$ cat config.mk
export PLATFORM = ihp-sg13g2
export DESIGN_NAME = matrix_proc_ctrl_param
export DESIGN_NICKNAME = d
export VERILOG_FILES = /design/src/rtl/matrix_proc_ctrl_param.sv
export SDC_FILE = /design/constraint.sdc
export NUM_CORES = 1
export LEC_CHECK = 0
export BUFFER_PORTS_ARGS = -buffer_cell sg13g2_buf_2
export CAP_MARGIN = 20
export CORE_MARGIN = 17
export CORE_UTILIZATION = 60
export DETAILED_ROUTE_END_ITERATION = 7
export PLACE_DENSITY = 0.86
export SETUP_SLACK_MARGIN = 0.5
export SYNTH_ARGS = -nofsm -noshare
export SYNTH_HDL_FRONTEND = slang
export SYNTH_SLANG_ARGS = --single-unit
$ cat constraint.sdc
create_clock -name clk -period 3.2 [get_ports clk]
set_input_delay 0.32 -clock clk [delete_from_list [all_inputs] [get_ports clk]]
set_output_delay 0.32 -clock clk [all_outputs]
set_load 0.02 [all_outputs]
$ cat src/rtl/matrix_proc_ctrl_param.sv
// Sequencer for the matrix processor: loads a DIM x DIM matrix once, then per work item
// loads VEC_BATCH vectors and runs VEC_BATCH*DIM FMA row passes. Optional stall counter: MATPROC_STALL_CNT_EN.
module matrix_proc_ctrl_param #(
  parameter int unsigned DIM       = 4,
  parameter int unsigned VEC_BATCH = 4,
  parameter int unsigned WI_W      = 16,
  localparam int unsigned CW       = $clog2(DIM*DIM)
) (
  input  logic            clk,
  input  logic            rst_n,
  input  logic            start,
  input  logic [WI_W-1:0] wi_count,
  input  logic            rd_valid,
  output logic            busy,
  output logic            done,
  output logic [CW-1:0]   idx,
  output logic            wi_init,
  output logic            wi_next,
  output logic            load_matrix,
  output logic            load_vector,
  output logic            read_addr_src,
  output logic            en_fma,
  output logic            write_en
`ifdef MATPROC_STALL_CNT_EN
  ,
  output logic [15:0]     stall_cnt
`endif
);

  localparam int unsigned LOG_DIM = $clog2(DIM);
  localparam logic [CW-1:0]      M_LAST   = CW'(DIM*DIM - 1);
  localparam logic [CW-1:0]      V_LAST   = CW'(VEC_BATCH - 1);
  localparam logic [CW-1:0]      P_LAST   = CW'(VEC_BATCH*DIM - 1);
  localparam logic [LOG_DIM-1:0] ROW_LAST = LOG_DIM'(DIM - 1);

  typedef enum logic [1:0] {
    S_IDLE   = 2'd0,
    S_LOAD_M = 2'd1,
    S_LOAD_V = 2'd2,
    S_PROC   = 2'd3
  } state_e;

  state_e          state_q, state_d;
  logic [CW-1:0]   idx_q, idx_d;
  logic [WI_W-1:0] rem_q, rem_d;
  logic            done_q, done_d;
  logic            accept;

  assign accept = (state_q == S_IDLE) && start && (wi_count != '0);

  always_comb begin
    state_d = state_q;
    idx_d   = idx_q;
    rem_d   = rem_q;
    done_d  = 1'b0;
    case (state_q)
      S_IDLE: begin
        if (start) begin
          if (wi_count != '0) begin
            rem_d   = wi_count;
            idx_d   = '0;
            state_d = S_LOAD_M;
          end else begin
            done_d = 1'b1;
          end
        end
      end
      S_LOAD_M: begin
        if (rd_valid) begin
          if (idx_q == M_LAST) begin
            idx_d   = '0;
            state_d = S_LOAD_V;
          end else begin
            idx_d = idx_q + 1'b1;
          end
        end
      end
      S_LOAD_V: begin
        if (rd_valid) begin
          if (idx_q == V_LAST) begin
            idx_d   = '0;
            state_d = S_PROC;
          end else begin
            idx_d = idx_q + 1'b1;
          end
        end
      end
      S_PROC: begin
        if (idx_q == P_LAST) begin
          idx_d = '0;
          rem_d = rem_q - 1'b1;
          // Matrix stays resident; only vectors are reloaded for the next item.
          if (rem_q == WI_W'(1)) begin
            state_d = S_IDLE;
            done_d  = 1'b1;
          end else begin
            state_d = S_LOAD_V;
          end
        end else begin
          idx_d = idx_q + 1'b1;
        end
      end
      default: begin
        state_d = S_IDLE;
        idx_d   = '0;
        rem_d   = '0;
      end
    endcase
  end

  always_ff @(posedge clk) begin
    if (!rst_n) begin
      state_q <= S_IDLE;
      idx_q   <= '0;
      rem_q   <= '0;
      done_q  <= 1'b0;
    end else begin
      state_q <= state_d;
      idx_q   <= idx_d;
      rem_q   <= rem_d;
      done_q  <= done_d;
    end
  end

  // Every output is gated by rst_n so the datapath sees nothing during reset.
  always_comb begin
    busy          = rst_n && (state_q != S_IDLE);
    done          = rst_n && done_q;
    idx           = rst_n ? idx_q : '0;
    wi_init       = rst_n && accept;
    wi_next       = rst_n && (state_q == S_PROC) && (idx_q == P_LAST);
    load_matrix   = rst_n && (state_q == S_LOAD_M) && rd_valid;
    load_vector   = rst_n && (state_q == S_LOAD_V) && rd_valid;
    read_addr_src = rst_n && (state_q == S_LOAD_V);
    en_fma        = rst_n && (state_q == S_PROC);
    write_en      = rst_n && (state_q == S_PROC) && (idx_q[LOG_DIM-1:0] == ROW_LAST);
  end

`ifdef MATPROC_STALL_CNT_EN
  logic [15:0] stall_q;

  always_ff @(posedge clk) begin
    if (!rst_n) begin
      stall_q <= '0;
    end else if (accept) begin
      stall_q <= '0;
    end else if (((state_q == S_LOAD_M) || (state_q == S_LOAD_V)) && !rd_valid
                 && (stall_q != '1)) begin
      stall_q <= stall_q + 1'b1;
    end
  end

  assign stall_cnt = rst_n ? stall_q : '0;
`endif

endmodule

# Yosys cells after proc, flatten, opt, wreduce, memory -nomap -nowiden

Index checks and enable logic that the tools add are counted.
Widths: inputs -> output; s select.

Reduce and logical (&&, ||, !) cells: 19
Shifts and indexed selects: 0
Div/mod/pow operators: 0
Muxes and demuxes: 26
Equal/unequal tests: 14
Magnitude comparators: 0
Add/subtract/negate cells: 2
Bitwise operators: 0
Multipliers: 0

Operators with widths:

| operator              | number |
|---|---|
| $mux 16               | 3 |
| $pmux 16 s2           | 1 |
| $mux 4                | 7 |
| $eq 16x1->1 const B   | 1 |
| $mux 2                | 8 |
| $pmux 4 s4            | 1 |
| $reduce_bool 16->1    | 1 |
| $sub 16x1->16 const B | 1 |
| $logic_and 1x1->1     | 12 |
| $ne 2x2->1 const B    | 6 |
| $pmux 2 s4            | 1 |
| $reduce_and 4->1      | 2 |
| $reduce_and 7->1      | 1 |
| $eq 2x2->1 const B    | 3 |
| $add 4x1->4 const B   | 1 |
| $eq 4x2->1 const B    | 1 |
| $eq 4x4->1 const B    | 1 |
| $mux 1                | 4 |
| $reduce_bool 2->1     | 2 |
| $eq 2x1->1 const B    | 1 |
| $logic_not 2->1       | 1 |
| $ne 2x1->1 const B    | 1 |
| $pmux 1 s2            | 1 |

Memory bits (read-only): 0
Register bits after elaboration: 23
Logic and storage cells: 65
Bits in latches: 0
RAM bits: 0
Output and inout port bits: 13
Memories: 0

# Logic depth before layout (Yosys ltp)

Gate-level depths: netlist of the first run.

Depth in word-level cells: 4
Mapped depth: 7

# Worst setup path after synthesis of the first run

Ideal clock, no wire load.

Kind: register -> output
Start: register state_q[1]
End: output wi_next
Arrival time: 0.931 ns
Cell stages (with the launch flop): 7
Required time: 2.880 ns
Setup slack: 1.949 ns
Cell sequence: dfrbpq_1 > buf_2 > and2_1 > buf_2 > buf_1 > nand2_1 > nor2_1

Word-level cells in the longest chain between the ends: 3

RTL lines:

| what                           | line | text |
|---|---|---|
| start: declaration             | 43   | `state_e state_q, state_d;` |
| start signal: assignment       | 118  | `state_q <= state_d;` |
| $eq 2x2->1                     | 131  | `wi_next = rst_n && (state_q == S_PROC) && (idx_q == P_LAST);` |
| $logic_and 1x1->1 (2 in a row) | 131  |  |
| end: declaration               | 18   | `output logic wi_next,` |

Every way passes these cells.

# Final worst setup path of the first run

Same ends and word-level chain as after synthesis.

==> results.md, run 1 <==
* Fmax at 0.5775 GHz
* CP Buf/Inv Count at 4
* Crit-path max FO at 8
* Initial antenna violation count at 0
* Top delay family on crit path: buffers and inverters
* WS Path Type: flip-flop to output pin
* First-pass GRT wire length at 9518 um
* Detailed Routing Iterations Pass 1 at 4
* Die Area at 10930 sq um
* Final setup vio count at 0
* CTS clk-pin slew, worst paths at 40 ps
* Post-Syn Area at 2988 sq um
* Fin. Hold Viols at 0
* Largest area contributor in the netlist: dfrbpq_1
* Avg WL per Cell at between 20 and 25 um
* ANT cells at 0
* ANT nets after route at 0
* Vias in the first global route at 1637
* H-tree depth at 2
* Flop-to-flop setup slack at 1630 ps
* Max-fanout violation count at 0
* Total track usage at 7.876%
* Dpl hpwl at 4919 um
* Total number of yosys warnings at 1
* Cell count after synthesis at around 220
* CTS Buffer Depth at 2
* CTS Buf Count at 5
* Initial DRC Count at 97
* CTS tree: done
* CP arrival at 1410 ps
* WP data required at 2880 ps
* Synth top area cells: dfrbpq_1, o21ai_1, a21oi_1, nor2_1, nand2_1
* Crit path capture: wi_next
* Kind of end point of the critical path: output pin
* CP Depth at 7
* Hold Crit Class: flip-flop to flip-flop
* Overflow after GRT at 0
* Final #Nets at approximately 300
* Most used cell, CP: buf_1
* RSZ-0062 raised after global routing: no
* Simple-gate share of the synthesized area at 32.79%
* FF-to-FF path depth at 7
* Leak at 89.51 nW
* Crit Reg-Reg Startpoint: state_q[0]
* Die outline height at 104.6 um
* Post-synthesis sequential area ratio at 37.71%
* Largest family of logic cells by synthesized area: simple AND/OR/NAND/NOR gates
* Hold-fix buffers, CTS at 0
* CP Launch Point: state_q[1]
* Clock Skews at 3.138 ps
* Tcrit/Tclk final at 54.12%
* Total core area at approximately 4800 sq um
* Pwr dens at between 150 and 200 nW/um^2
* CTS root buffer: buf_4
* Unique masters post-synth at 29
* Final WL at 6044 um
* IO Pins at 33
* Yosys reg bits at 23
* Die X-Extent at 104.6 um
* Critical R2R Capture: rem_q[0]
* Initial Utilization at ~63%
* Row count at 18
* Post-CTS Setup Bufs at 0
* Clk sinks at 23
* DRC Markers at 0
* Syn_area_per_cell at approximately 14 sq um
* Final core occ at 74.09%
* Area growth, synth to finish at 18.22%
* VDD IR max at 1762 uV
* Vias at 1701
* Gp weighted congestion at 0.4772
* Max Slew Vio Count at 0
* Critical-path cell list: buf_1 > and2_1 > buf_1 > buf_1 > nand2_1 > nor2_1 > buf_2
* Sum Neg Setup Slack at 0 ps
* CP startpoint kind: flip-flop
* Minimum clock period at 1732 ps
* CP max-delay cell: buf_1
* Slowest stage delay, CP at 230 ps
* Buffers added on ports at 32
* MaxCap Viol Count at 0
* CTS resizes at 0
* Compound-Gate Fraction of Synth Area at 21.91%
* Via/cell ratio at 6.032
* Top cell type's share of synthesized area at 37.71%
* Tapcells at 0
* Worst-skew pair later-pin latency at between 150 and 200 ps
* Worst-margin pin slew at 349.3 ps
* Pin count of the biggest net entering global routing at 9
* Max-slew headroom at the worst pin at 86.07%
* Xor-xnor portion of the synthesized cell area at 0%
* Mux share of post-synthesis cell area at 2.429%
* Share of layout cells above drive strength 1 at approximately 15%
* Status: finished, final reports clean
## metal layers
layer   vias to the layer above  global-route usage (%)  routed length, um
Metal2                      744                   19.69               3064
Metal3                       56                   12.68               2644
Metal1                      901                       -                  -
Metal4                        0                       0                336
Metal5                        -                       0                  0
## final cells by class
class	instances	area, sq um
Clock buffer	5	72.58
Inverter	10	54.43
Fill cell	248	1236
Clock inverter	1	5.443
Sequential cell	23	1127
Tie cell	23	166.9
Timing Repair Buffer	47	399.2
Multi-Input combinational cell	173	1707
## how the worst min path moves through the flow
stage                    from         to  slack [ps]  cells past startpoint
floorplan           rem_q[11]  rem_q[11]         270                      2
global route        rem_q[10]  rem_q[10]         330                      2
finish              rem_q[10]  rem_q[10]         310                      2
CTS                 rem_q[10]  rem_q[10]         310                      2
global placement    rem_q[11]  rem_q[11]         290                      2
detailed placement  rem_q[10]  rem_q[10]         300                      2
## worst reg2reg max path: cells and delay by family, from the launching register on
kind | cells | stage delay, ps
compound gates | 3 | 540
simple gates | 2 | 280
flops | 1 | 220
buf+inv | 2 | 400
## stage by stage
stage	hold slack (ps)	cells	power [mW]	instance area [sq um]	setup slack [ps]
2_1_floorplan	270.2	240	0.4842	3148	1949
3_3_place_gp	290.1	276	0.5161	3455	1608
3_5_place_dp	300.1	276	0.5165	3455	1548
4_1_cts	310.4	282	0.6331	3533	1470
5_1_grt	326.3	282	0.6562	3533	1346
6_report	309.2	282	0.6317	3533	1468
## kinds of logic (layout without fill, tap and decap cells)
group | after synthesis | after routing
other | 1 | 23
buffers and inverters | 21 | 63
flip-flops | 23 | 23
AND/OR/NAND/NOR | 103 | 103
multiplexers | 4 | 4
AO/OA/AOI/OAI | 66 | 66
## synth_stat cells (all sizes together)
cell / count
o21ai: 27
nor2: 24
a21oi: 23
dfrbpq: 23
nand2: 21
and2: 13
buf: 11
inv: 10
nor3: 8
a22oi: 6
nand3: 6
nor4: 6
a21o: 5
a221oi: 5
mux2: 4
nand2b: 4
nand4: 4
and4: 3
or3: 3
or4: 3
and3: 2
nand3b: 2
nor2b: 2
or2: 2
tiehi: 1
## flip-flops by register name, indices dropped and copies added, names as in the netlist
signal   cells
rem_q       16
idx_q        4
state_q      2
done_q       1
## layout by cell type (no fill, tap or decap)
cell type   n
buf_2      32
o21ai_1    27
a21oi_1    23
dfrbpq_1   23
tiehi      23
nor2_1     22
nand2_1    21
buf_1      15
and2_1     13
inv_1      11
nor3_1      8
a22oi_1     6
nand3_1     6
a21o_1      5
a221oi_1    5
buf_4       5
nor4_2      4
nand4_1     4
mux2_1      4
nand2b_1    4
and4_1      3
or3_1       3
or4_1       3
nor2_2      2
and3_1      2
nor4_1      2
or2_1       2
nor2b_1     2
nand3b_1    2
## power by group
group          internal [mW]  switching (mW)
Sequential             0.409         0.00959
Combinational         0.0343          0.0606
Clock                 0.0585          0.0593
Total                  0.502           0.129
(Power assumes the default switching activity.)
==> run 2: changes to the inputs <==
Settings changed: ABC_AREA from default to 1, CORE_UTILIZATION 60 to 57, PLACE_DENSITY 0.86 to 0.82.
Clock period 3.2 ns to 1.6 ns, I/O delays scaled along.
==> results.md, run 2 <==
* H-tree depth at 2
* Overflow after GRT at 0
* Cell count after synthesis at 258
* CTS Buffer Depth at 2
* Die outline height at 107.5 um
* NetSw at 1.123 mW
* ANT cells at 0
* Final WL at about 9500 um
* RSZ-0062 raised after global routing: yes
* Initial Utilization at between 60% and 70%
* Initial DRC Count at 213
* Pin count of the biggest net entering global routing at 9
* Max Slew Vio Count at 0
* VDD IR max at approximately 7000 uV
* Via/cell ratio at 6.135
* Pwr dens at 675.4 nW/um^2
* Vias in the first global route at about 1900
* Fmax at slightly below 0.8 GHz
* CP max-delay cell: dfrbpq_2
* Sum Neg Setup Slack at 0 ps
* Largest register FFs at 16
* Hold Crit Class: input pin to flip-flop
* Kind of end point of the critical path: flip-flop
* Max-fanout violation count at 0
* Die X-Extent at between 100 and 150 um
* Vias at 2362
* Flop pwr share at between 30% and 40%
* WP data required at 1670 ps
* Avg WL per Cell at ~25 um
* Die Area at roughly 12000 sq um
* Number of non-filler instances in the completed layout at 385
* Critical-path cell list: nor2_1 > nand2_2 > nor2_2 > buf_2 > nand3_1 > o21ai_1 > nand2_1 > a21oi_2
* Detailed Routing Iterations Pass 1 at 5
* Final #Nets at 406
* Largest area contributor in the netlist: dfrbpq_1
* Clk pwr share at 8.1%
* CTS Buf Count at 5
* Area growth, synth to finish at 46.08%
* Share of layout cells above drive strength 1 at around a third
* Hold-fix buffers, CTS at 0
* ANT nets after route at 0
* Tapcells at 0
* Sw Ratio at 37.02%
* Post-synthesis sequential area ratio at 36.64%
* Most common cell after layout, fill and taps aside: buf_1
* WS Path Type: flip-flop to flip-flop
* Minimum clock period at 1281 ps
* Initial antenna violation count at 0
* Max-slew headroom at the worst pin at 90.21%
* CP startpoint kind: flip-flop
* Total core area at 4964 sq um
* CP arrival at 1350 ps
* Slowest stage delay, CP at 210 ps
* Top post-synthesis cells by count: nand2_1, nor2_1, a21oi_1
* Post-Syn Area at 3075 sq um
* Most frequent cell after synthesis: nand2_1
* Worst-margin pin slew at ~250 ps
* Yosys reg bits at 23
* Clk sinks at 23
* Worst-skew pair later-pin latency at 200 ps
* CTS root buffer: buf_4
* Comb pwr share at 54.7%
* Top cell type's share of synthesized area at a little over a third
* Gp weighted congestion at 0.4753
* Total number of yosys warnings at 1
* Cells after DPL at 316
* Row count at 18
* Largest registers: rem_q: 16 flops, idx_q: 4 flops, state_q: 2 flops
* DRC Markers at 0
* MaxCap Viol Count at 0
* CP Buf/Inv Count at 1
* Final setup vio count at 0
* Status: finished, final reports clean
* IO Pins at 33
* CTS clk-pin slew, worst paths at around 50 ps
* Total track usage at 8.346%
* Fin. Hold Viols at 0
* Dpl hpwl at 4795 um
* Crit-path max FO at 4
* CTS tree: done
* Leak at 74.01 nW
* Syn_area_per_cell at about 12 sq um
* Top delay family on crit path: simple AND/OR/NAND/NOR gates
* Reg with most FFs: rem_q
* First-pass GRT wire length at around 11000 um
* Synth top area cells: dfrbpq_1, nand2_1, nor2_1, a21oi_1, nor2b_1
* Leading cell types in the layout, fill and taps excluded: buf_1, buf_2, nand2_1, nor2_1, tiehi
* Buffers added on ports at 32
* Tcrit/Tclk final at 80.06%
* Unique masters post-synth at 25
* Clock Skews at approximately 5 ps
* Cell Int Power at 1.911 mW
* Predominant post-synthesis flop cell: dfrbpq_1
==> run 2: changes by cell type after synthesis, moves of 6 or more <==
cell     delta
nand2_1    +29
nor2_1     +27
o21ai_1    -15
and2_1     -13
inv_1      +13
nor2b_1    +12
nand2_2     +6
==> run 2: final timing paths <==
path / from / end / slack [ps] / depth (start not counted)
min reg2reg: rem_q[5] / rem_q[5] / 320 / 2
min: wi_count[6] / rem_q[6] / 260 / 5
max: rem_q[6] / rem_q[14] / 320 / 8
max reg2reg: rem_q[6] / rem_q[14] / 320 / 8
==> run 2: layout make-up <==
class                      count  area (sq um)
multi-input combinational    199          1876
sequential                    23          1147
timing repair buffer         107          1045
fill                         131         471.7
inverter                      27         179.6
tie                           23         166.9
clock buffer                   5         72.58
clock inverter                 1         5.443
==> run 2: timing repair <==
item / CTS / global route
resized for setup: 26 / 60
setup buffers: 35 / 28
endpoints found under the setup margin: 26 / 25
pin swaps: 10 / 29
==> run 2: power by group through the flow <==
stage / clock [mW] / combinational (mW) / sequential (mW)
CTS: 0.240 / 1.10 / 1.11
floorplan: 0 / 0.692 / 1.09
detailed placement: 0 / 0.864 / 1.12
finish: 0.244 / 1.66 / 1.13
global placement: 0 / 0.853 / 1.11
global route: 0.265 / 1.77 / 1.14
==> run 2: worst min-delay path: cells and delay by family <==
kind,cells,cell delay (ps)
AND/OR/NAND/NOR,3,140
buffers and inverters,1,60
AO/OA/AOI/OAI,1,50
==> run 2: logic make-up (layout without fill, tap and decap cells) <==
group	after synthesis	after routing	share of synthesized area, %
DFF	23	23	36.64
buffers and inverters	35	140	8.083
other	1	23	0.2360
and+or+nand+nor	155	155	41.00
AOI/OAI and AO/OA	40	40	12.15
xor gates and xnor gates	4	4	1.888
==> run 2: metal layers <==
| metal | track usage (%) | routed length (um) |
|---|---|---|
| Metal2 | 21.76 | 4466 |
| Metal4 | 0.1704 | 1340 |
| Metal5 | 0 | 27 |
| Metal3 | 12.59 | 3665 |
==> run 2: through the flow <==
stage / hold WS, ps / power [mW] / utilization, % / area [sq um] / setup slack, ps
CTS: 232.0 / 2.445 / 80.08 / 3975 / 495.6
detailed placement: 309.4 / 1.980 / 71.24 / 3536 / 187.6
global placement: 297.6 / 1.962 / 71.24 / 3536 / 203.3
floorplan: 280.7 / 1.780 / - / 3244 / 516.7
global route: 247.7 / 3.180 / 90.50 / 4492 / 219.3
finish: 256.3 / 3.034 / 90.50 / 4492 / 319.0
==> run 3: changes to the inputs <==
Clock period 1.6 ns to 1.33 ns, I/O delays scaled along.
==> results.md, run 3 <==
* Status: stopped before the end
* Stage where the run ended: 5_1_grt
* Tool error: [ERROR DPL-0033] detailed placement checks failed during check placement.
* Die outline height at around 110 um
* Post-Syn Area at 3075 sq um
* Unique masters post-synth at 25
* Yosys reg bits at 23
* Die X-Extent at 107.5 um
* Most frequent cell after synthesis: nand2_1
* Worst ep type: register data pin
* Dpl hpwl at 4874 um
* CTS Buffer Depth at 2
* Initial antenna violation count at 0
* Clk sinks at 23
* Cell count after synthesis at 258
* Post-synthesis sequential area ratio at between 30% and 40%
* Largest area contributor in the netlist: dfrbpq_1
* Top post-synthesis cells by count: nand2_1, nor2_1, a21oi_1
* Gp weighted congestion at between 0.4 and 0.5
* Pin count of the biggest net entering global routing at 9
* Hold-fix buffers, CTS at 0
* CTS Buf Count at 5
* H-tree depth at 2
* Initial Utilization at 61.95%
* Row count at 18
* Predominant post-synthesis flop cell: dfrbpq_1
* CTS root buffer: buf_4
* Grt repair worst endpoint: rem_q[14]$_SDFFE_PN0P_/D
* Top cell type's share of synthesized area at 36.64%
* Total number of yosys warnings at 1
* Buffers added on ports at 32
* IO Pins at 33
* Cells after DPL at around 320
* Synth top area cells: dfrbpq_1, nand2_1, nor2_1, a21oi_1, nor2b_1
* Syn_area_per_cell at 11.92 sq um
==> run 3: cell counts after synthesis <==
No cell type changed its count.
==> run 3: timing repair <==
item                       4_1_cts
gates resized for setup         59
gates cloned                     0
setup buffers                   51
pin swaps                       22
setup endpoints to repair       34
==> run 3: kinds of logic after synthesis <==
group	share of synthesized area [%]
AOI/OAI and AO/OA	12.15
xor gates and xnor gates	1.888
buffers and inverters	8.083
DFF	36.64
other	0.2360
and+or+nand+nor	41.00
==> run 3: per-stage QoR <==
stage / hold WS, ps / util, % / area [sq um] / setup WS, ps
floorplan: 279.9 / - / 3373 / 250.1
global placement: 297.8 / 74.60 / 3703 / 167.1
detailed placement: 296.5 / 74.60 / 3703 / 141.6
CTS: 210.7 / 90.20 / 4478 / 247.6
==> run 4: changes to the inputs <==
Settings changed: CORE_AREA from default to 17 17 108 111, CORE_MARGIN 17 to default, CORE_UTILIZATION 57 to default, DIE_AREA from default to 0 0 125 128, PLACE_DENSITY 0.82 to default, PLACE_DENSITY_LB_ADDON from default to 0.15, SETUP_SLACK_MARGIN 0.5 to default.
==> results.md, run 4 (synthesized netlist as in run 2, its figures left out) <==
* Critical-path cell list: nor2_2 > nand3_1 > nor2_2 > buf_1 > nand3_1 > o21ai_1 > nand2_1 > a21oi_2
* Gp weighted congestion at ~0.47
* CP arrival at 1300 ps
* Hold_sp: wi_count[6]
* Clk pwr share at 10.9%
* Worst hold stages at 5
* ANT nets after route at 0
* Slowest stage delay, CP at 200 ps
* Detailed Routing Iterations Pass 1 at 5
* Largest register FFs at 16
* Cell Int Power at between 1.5 and 2 mW
* Total track usage at 5.686%
* Fmax at 0.8218 GHz
* CP startpoint kind: flip-flop
* Vias at about 1700
* Flop pwr share at 47.6%
* Initial Utilization at between 30% and 40%
* Pin count of the biggest net entering global routing at 9
* CTS Buf Count at 5
* CTS clk-pin slew, worst paths at 50 ps
* NetSw at 954.9 uW
* H-tree depth at 2
* Clk sinks at 23
* ANT cells at 0
* IO Pins at 33
* Max-slew headroom at the worst pin at 91.03%
* Hold Crit Class: input pin to flip-flop
* Sum Neg Setup Slack at 0 ps
* Critical R2R Capture: rem_q[14]
* Fin. Hold Viols at 0
* Crit-path max FO at 5
* WP data required at 1410 ps
* Initial antenna violation count at 0
* Flop-to-flop setup slack at ~110 ps
* Kind of end point of the critical path: flip-flop
* Largest registers: rem_q: 16 flops, idx_q: 4 flops, state_q: 2 flops
* Final #Nets at 353
* Vias in the first global route at approximately 1800
* Total core area at approximately 8200 sq um
* Area growth, synth to finish at 21.71%
* Avg WL per Cell at approximately 19 um
* Tapcells at 0
* Die Area at 16000 sq um
* Max Slew Vio Count at 0
* Initial DRC Count at 67
* RSZ-0062 raised after global routing: no
* DRC Markers at 0
* Status: finished, final reports clean
* Final WL at 6344 um
* Design area at between 3000 and 4000 sq um
* CP Buf/Inv Count at 1
* Worst-skew pair later-pin latency at ~200 ps
* WS Path Type: flip-flop to flip-flop
* CTS Buffer Depth at 2
* Buffers added on ports at 32
* VDD IR max at roughly 10000 uV
* MaxCap Viol Count at 0
* Row count at 24
* Max-fanout violation count at 0
* Tcrit/Tclk final at 91.49%
* CTS tree: done
* Overflow after GRT at 0
* Worst hold endpoint: rem_q[6]
* Reg with most FFs: rem_q
* Share of layout cells above drive strength 1 at 18.37%
* Die X-Extent at between 100 and 150 um
* Pwr dens at between 700 and 800 nW/um^2
* Post-CTS Setup Bufs at 0
* Clock Skews at around 4.0 ps
* Most common cell after layout, fill and taps aside: nand2_1
* Die outline height at 128 um
* First-pass GRT wire length at between 10000 and 15000 um
* Minimum clock period at roughly 1200 ps
* Via/cell ratio at 5.148
* Final core occ at 45.48%
* Crit Reg-Reg Startpoint: rem_q[0]
* Dpl hpwl at 5172 um
* Leak at 288.3 nW
* Sw Ratio at roughly a third
* CP max-delay cell: dfrbpq_1
* CTS root buffer: buf_4
* Leading cell types in the layout, fill and taps excluded: nand2_1, nor2_1, buf_2, a21oi_1
* DP Area at 3652 sq um
* Comb pwr share at 41.5%
* Worst-margin pin slew at 225.0 ps
* Top delay family on crit path: simple AND/OR/NAND/NOR gates
* FF-to-FF path depth at 8
* Final setup vio count at 0
==> run 4: power by group through the flow <==
| stage | Combinational, mW | Clock, mW | Sequential [mW] |
|---|---|---|---|
| finish | 1.15 | 0.304 | 1.32 |
| global placement | 1.15 | 0 | 1.33 |
| detailed placement | 1.14 | 0 | 1.34 |
| global route | 1.30 | 0.345 | 1.34 |
| CTS | 1.15 | 0.318 | 1.32 |
| floorplan | 0.830 | 0 | 1.31 |
==> run 4: per-layer routing <==
metal	up-vias	GRT usage (%)	routed length, um
Metal1	963	-	-
Metal2	733	14.50	3490
Metal3	13	9.000	2826
Metal4	0	0	27
Metal5	-	0	0
==> run 4: metrics by stage <==
| step | total power [mW] | hold slack, ps | setup slack [ps] | std cells |
|---|---|---|---|---|
| floorplan | 2.139 | 280.7 | 114.9 | 280 |
| global placement | 2.483 | 296.5 | 92.06 | 326 |
| detailed placement | 2.480 | 301.6 | 88.90 | 326 |
| CTS | 2.792 | 191.3 | 112.6 | 332 |
| global route | 2.979 | 203.2 | 1.471 | 332 |
| finish | 2.777 | 197.9 | 113.2 | 332 |
==> run 4: worst register-to-register path, stage delays in order (launching register included) <==
cell and delay, ps:
dfrbpq_1 200, nor2_2 120, nand3_1 150, nor2_2 80
buf_1 140, nand3_1 120, o21ai_1 130, nand2_1 80
a21oi_2 70
==> run 4: layout make-up <==
cell class	instances	area, sq um
Sequential cell	23	1127
Inverter	27	166.9
Clock buffer	5	72.58
Clock inverter	1	5.443
Multi-Input combinational cell	199	1704
Tie cell	23	166.9
Timing Repair Buffer	54	500.8
Fill cell	552	4487
==> run 4: repair_timing <==
| action | CTS | global route |
|---|---|---|
| resized for setup | 0 | 4 |
| hold buffers | 0 | 0 |
| setup endpoints to repair | 0 | 4 |
==> run 4: worst max-delay path by stage <==
| stage | cells after the start | endpoint | start |
|---|---|---|---|
| after floorplan | 5 | wi_next | state_q[0] |
| after global placement | 10 | idx_q[2] | wi_count[6] |
| after detailed placement | 13 | rem_q[13] | wi_count[6] |
| after CTS | 8 | rem_q[14] | rem_q[0] |
| after global routing | 8 | rem_q[14] | rem_q[0] |
| final | 8 | rem_q[14] | rem_q[0] |
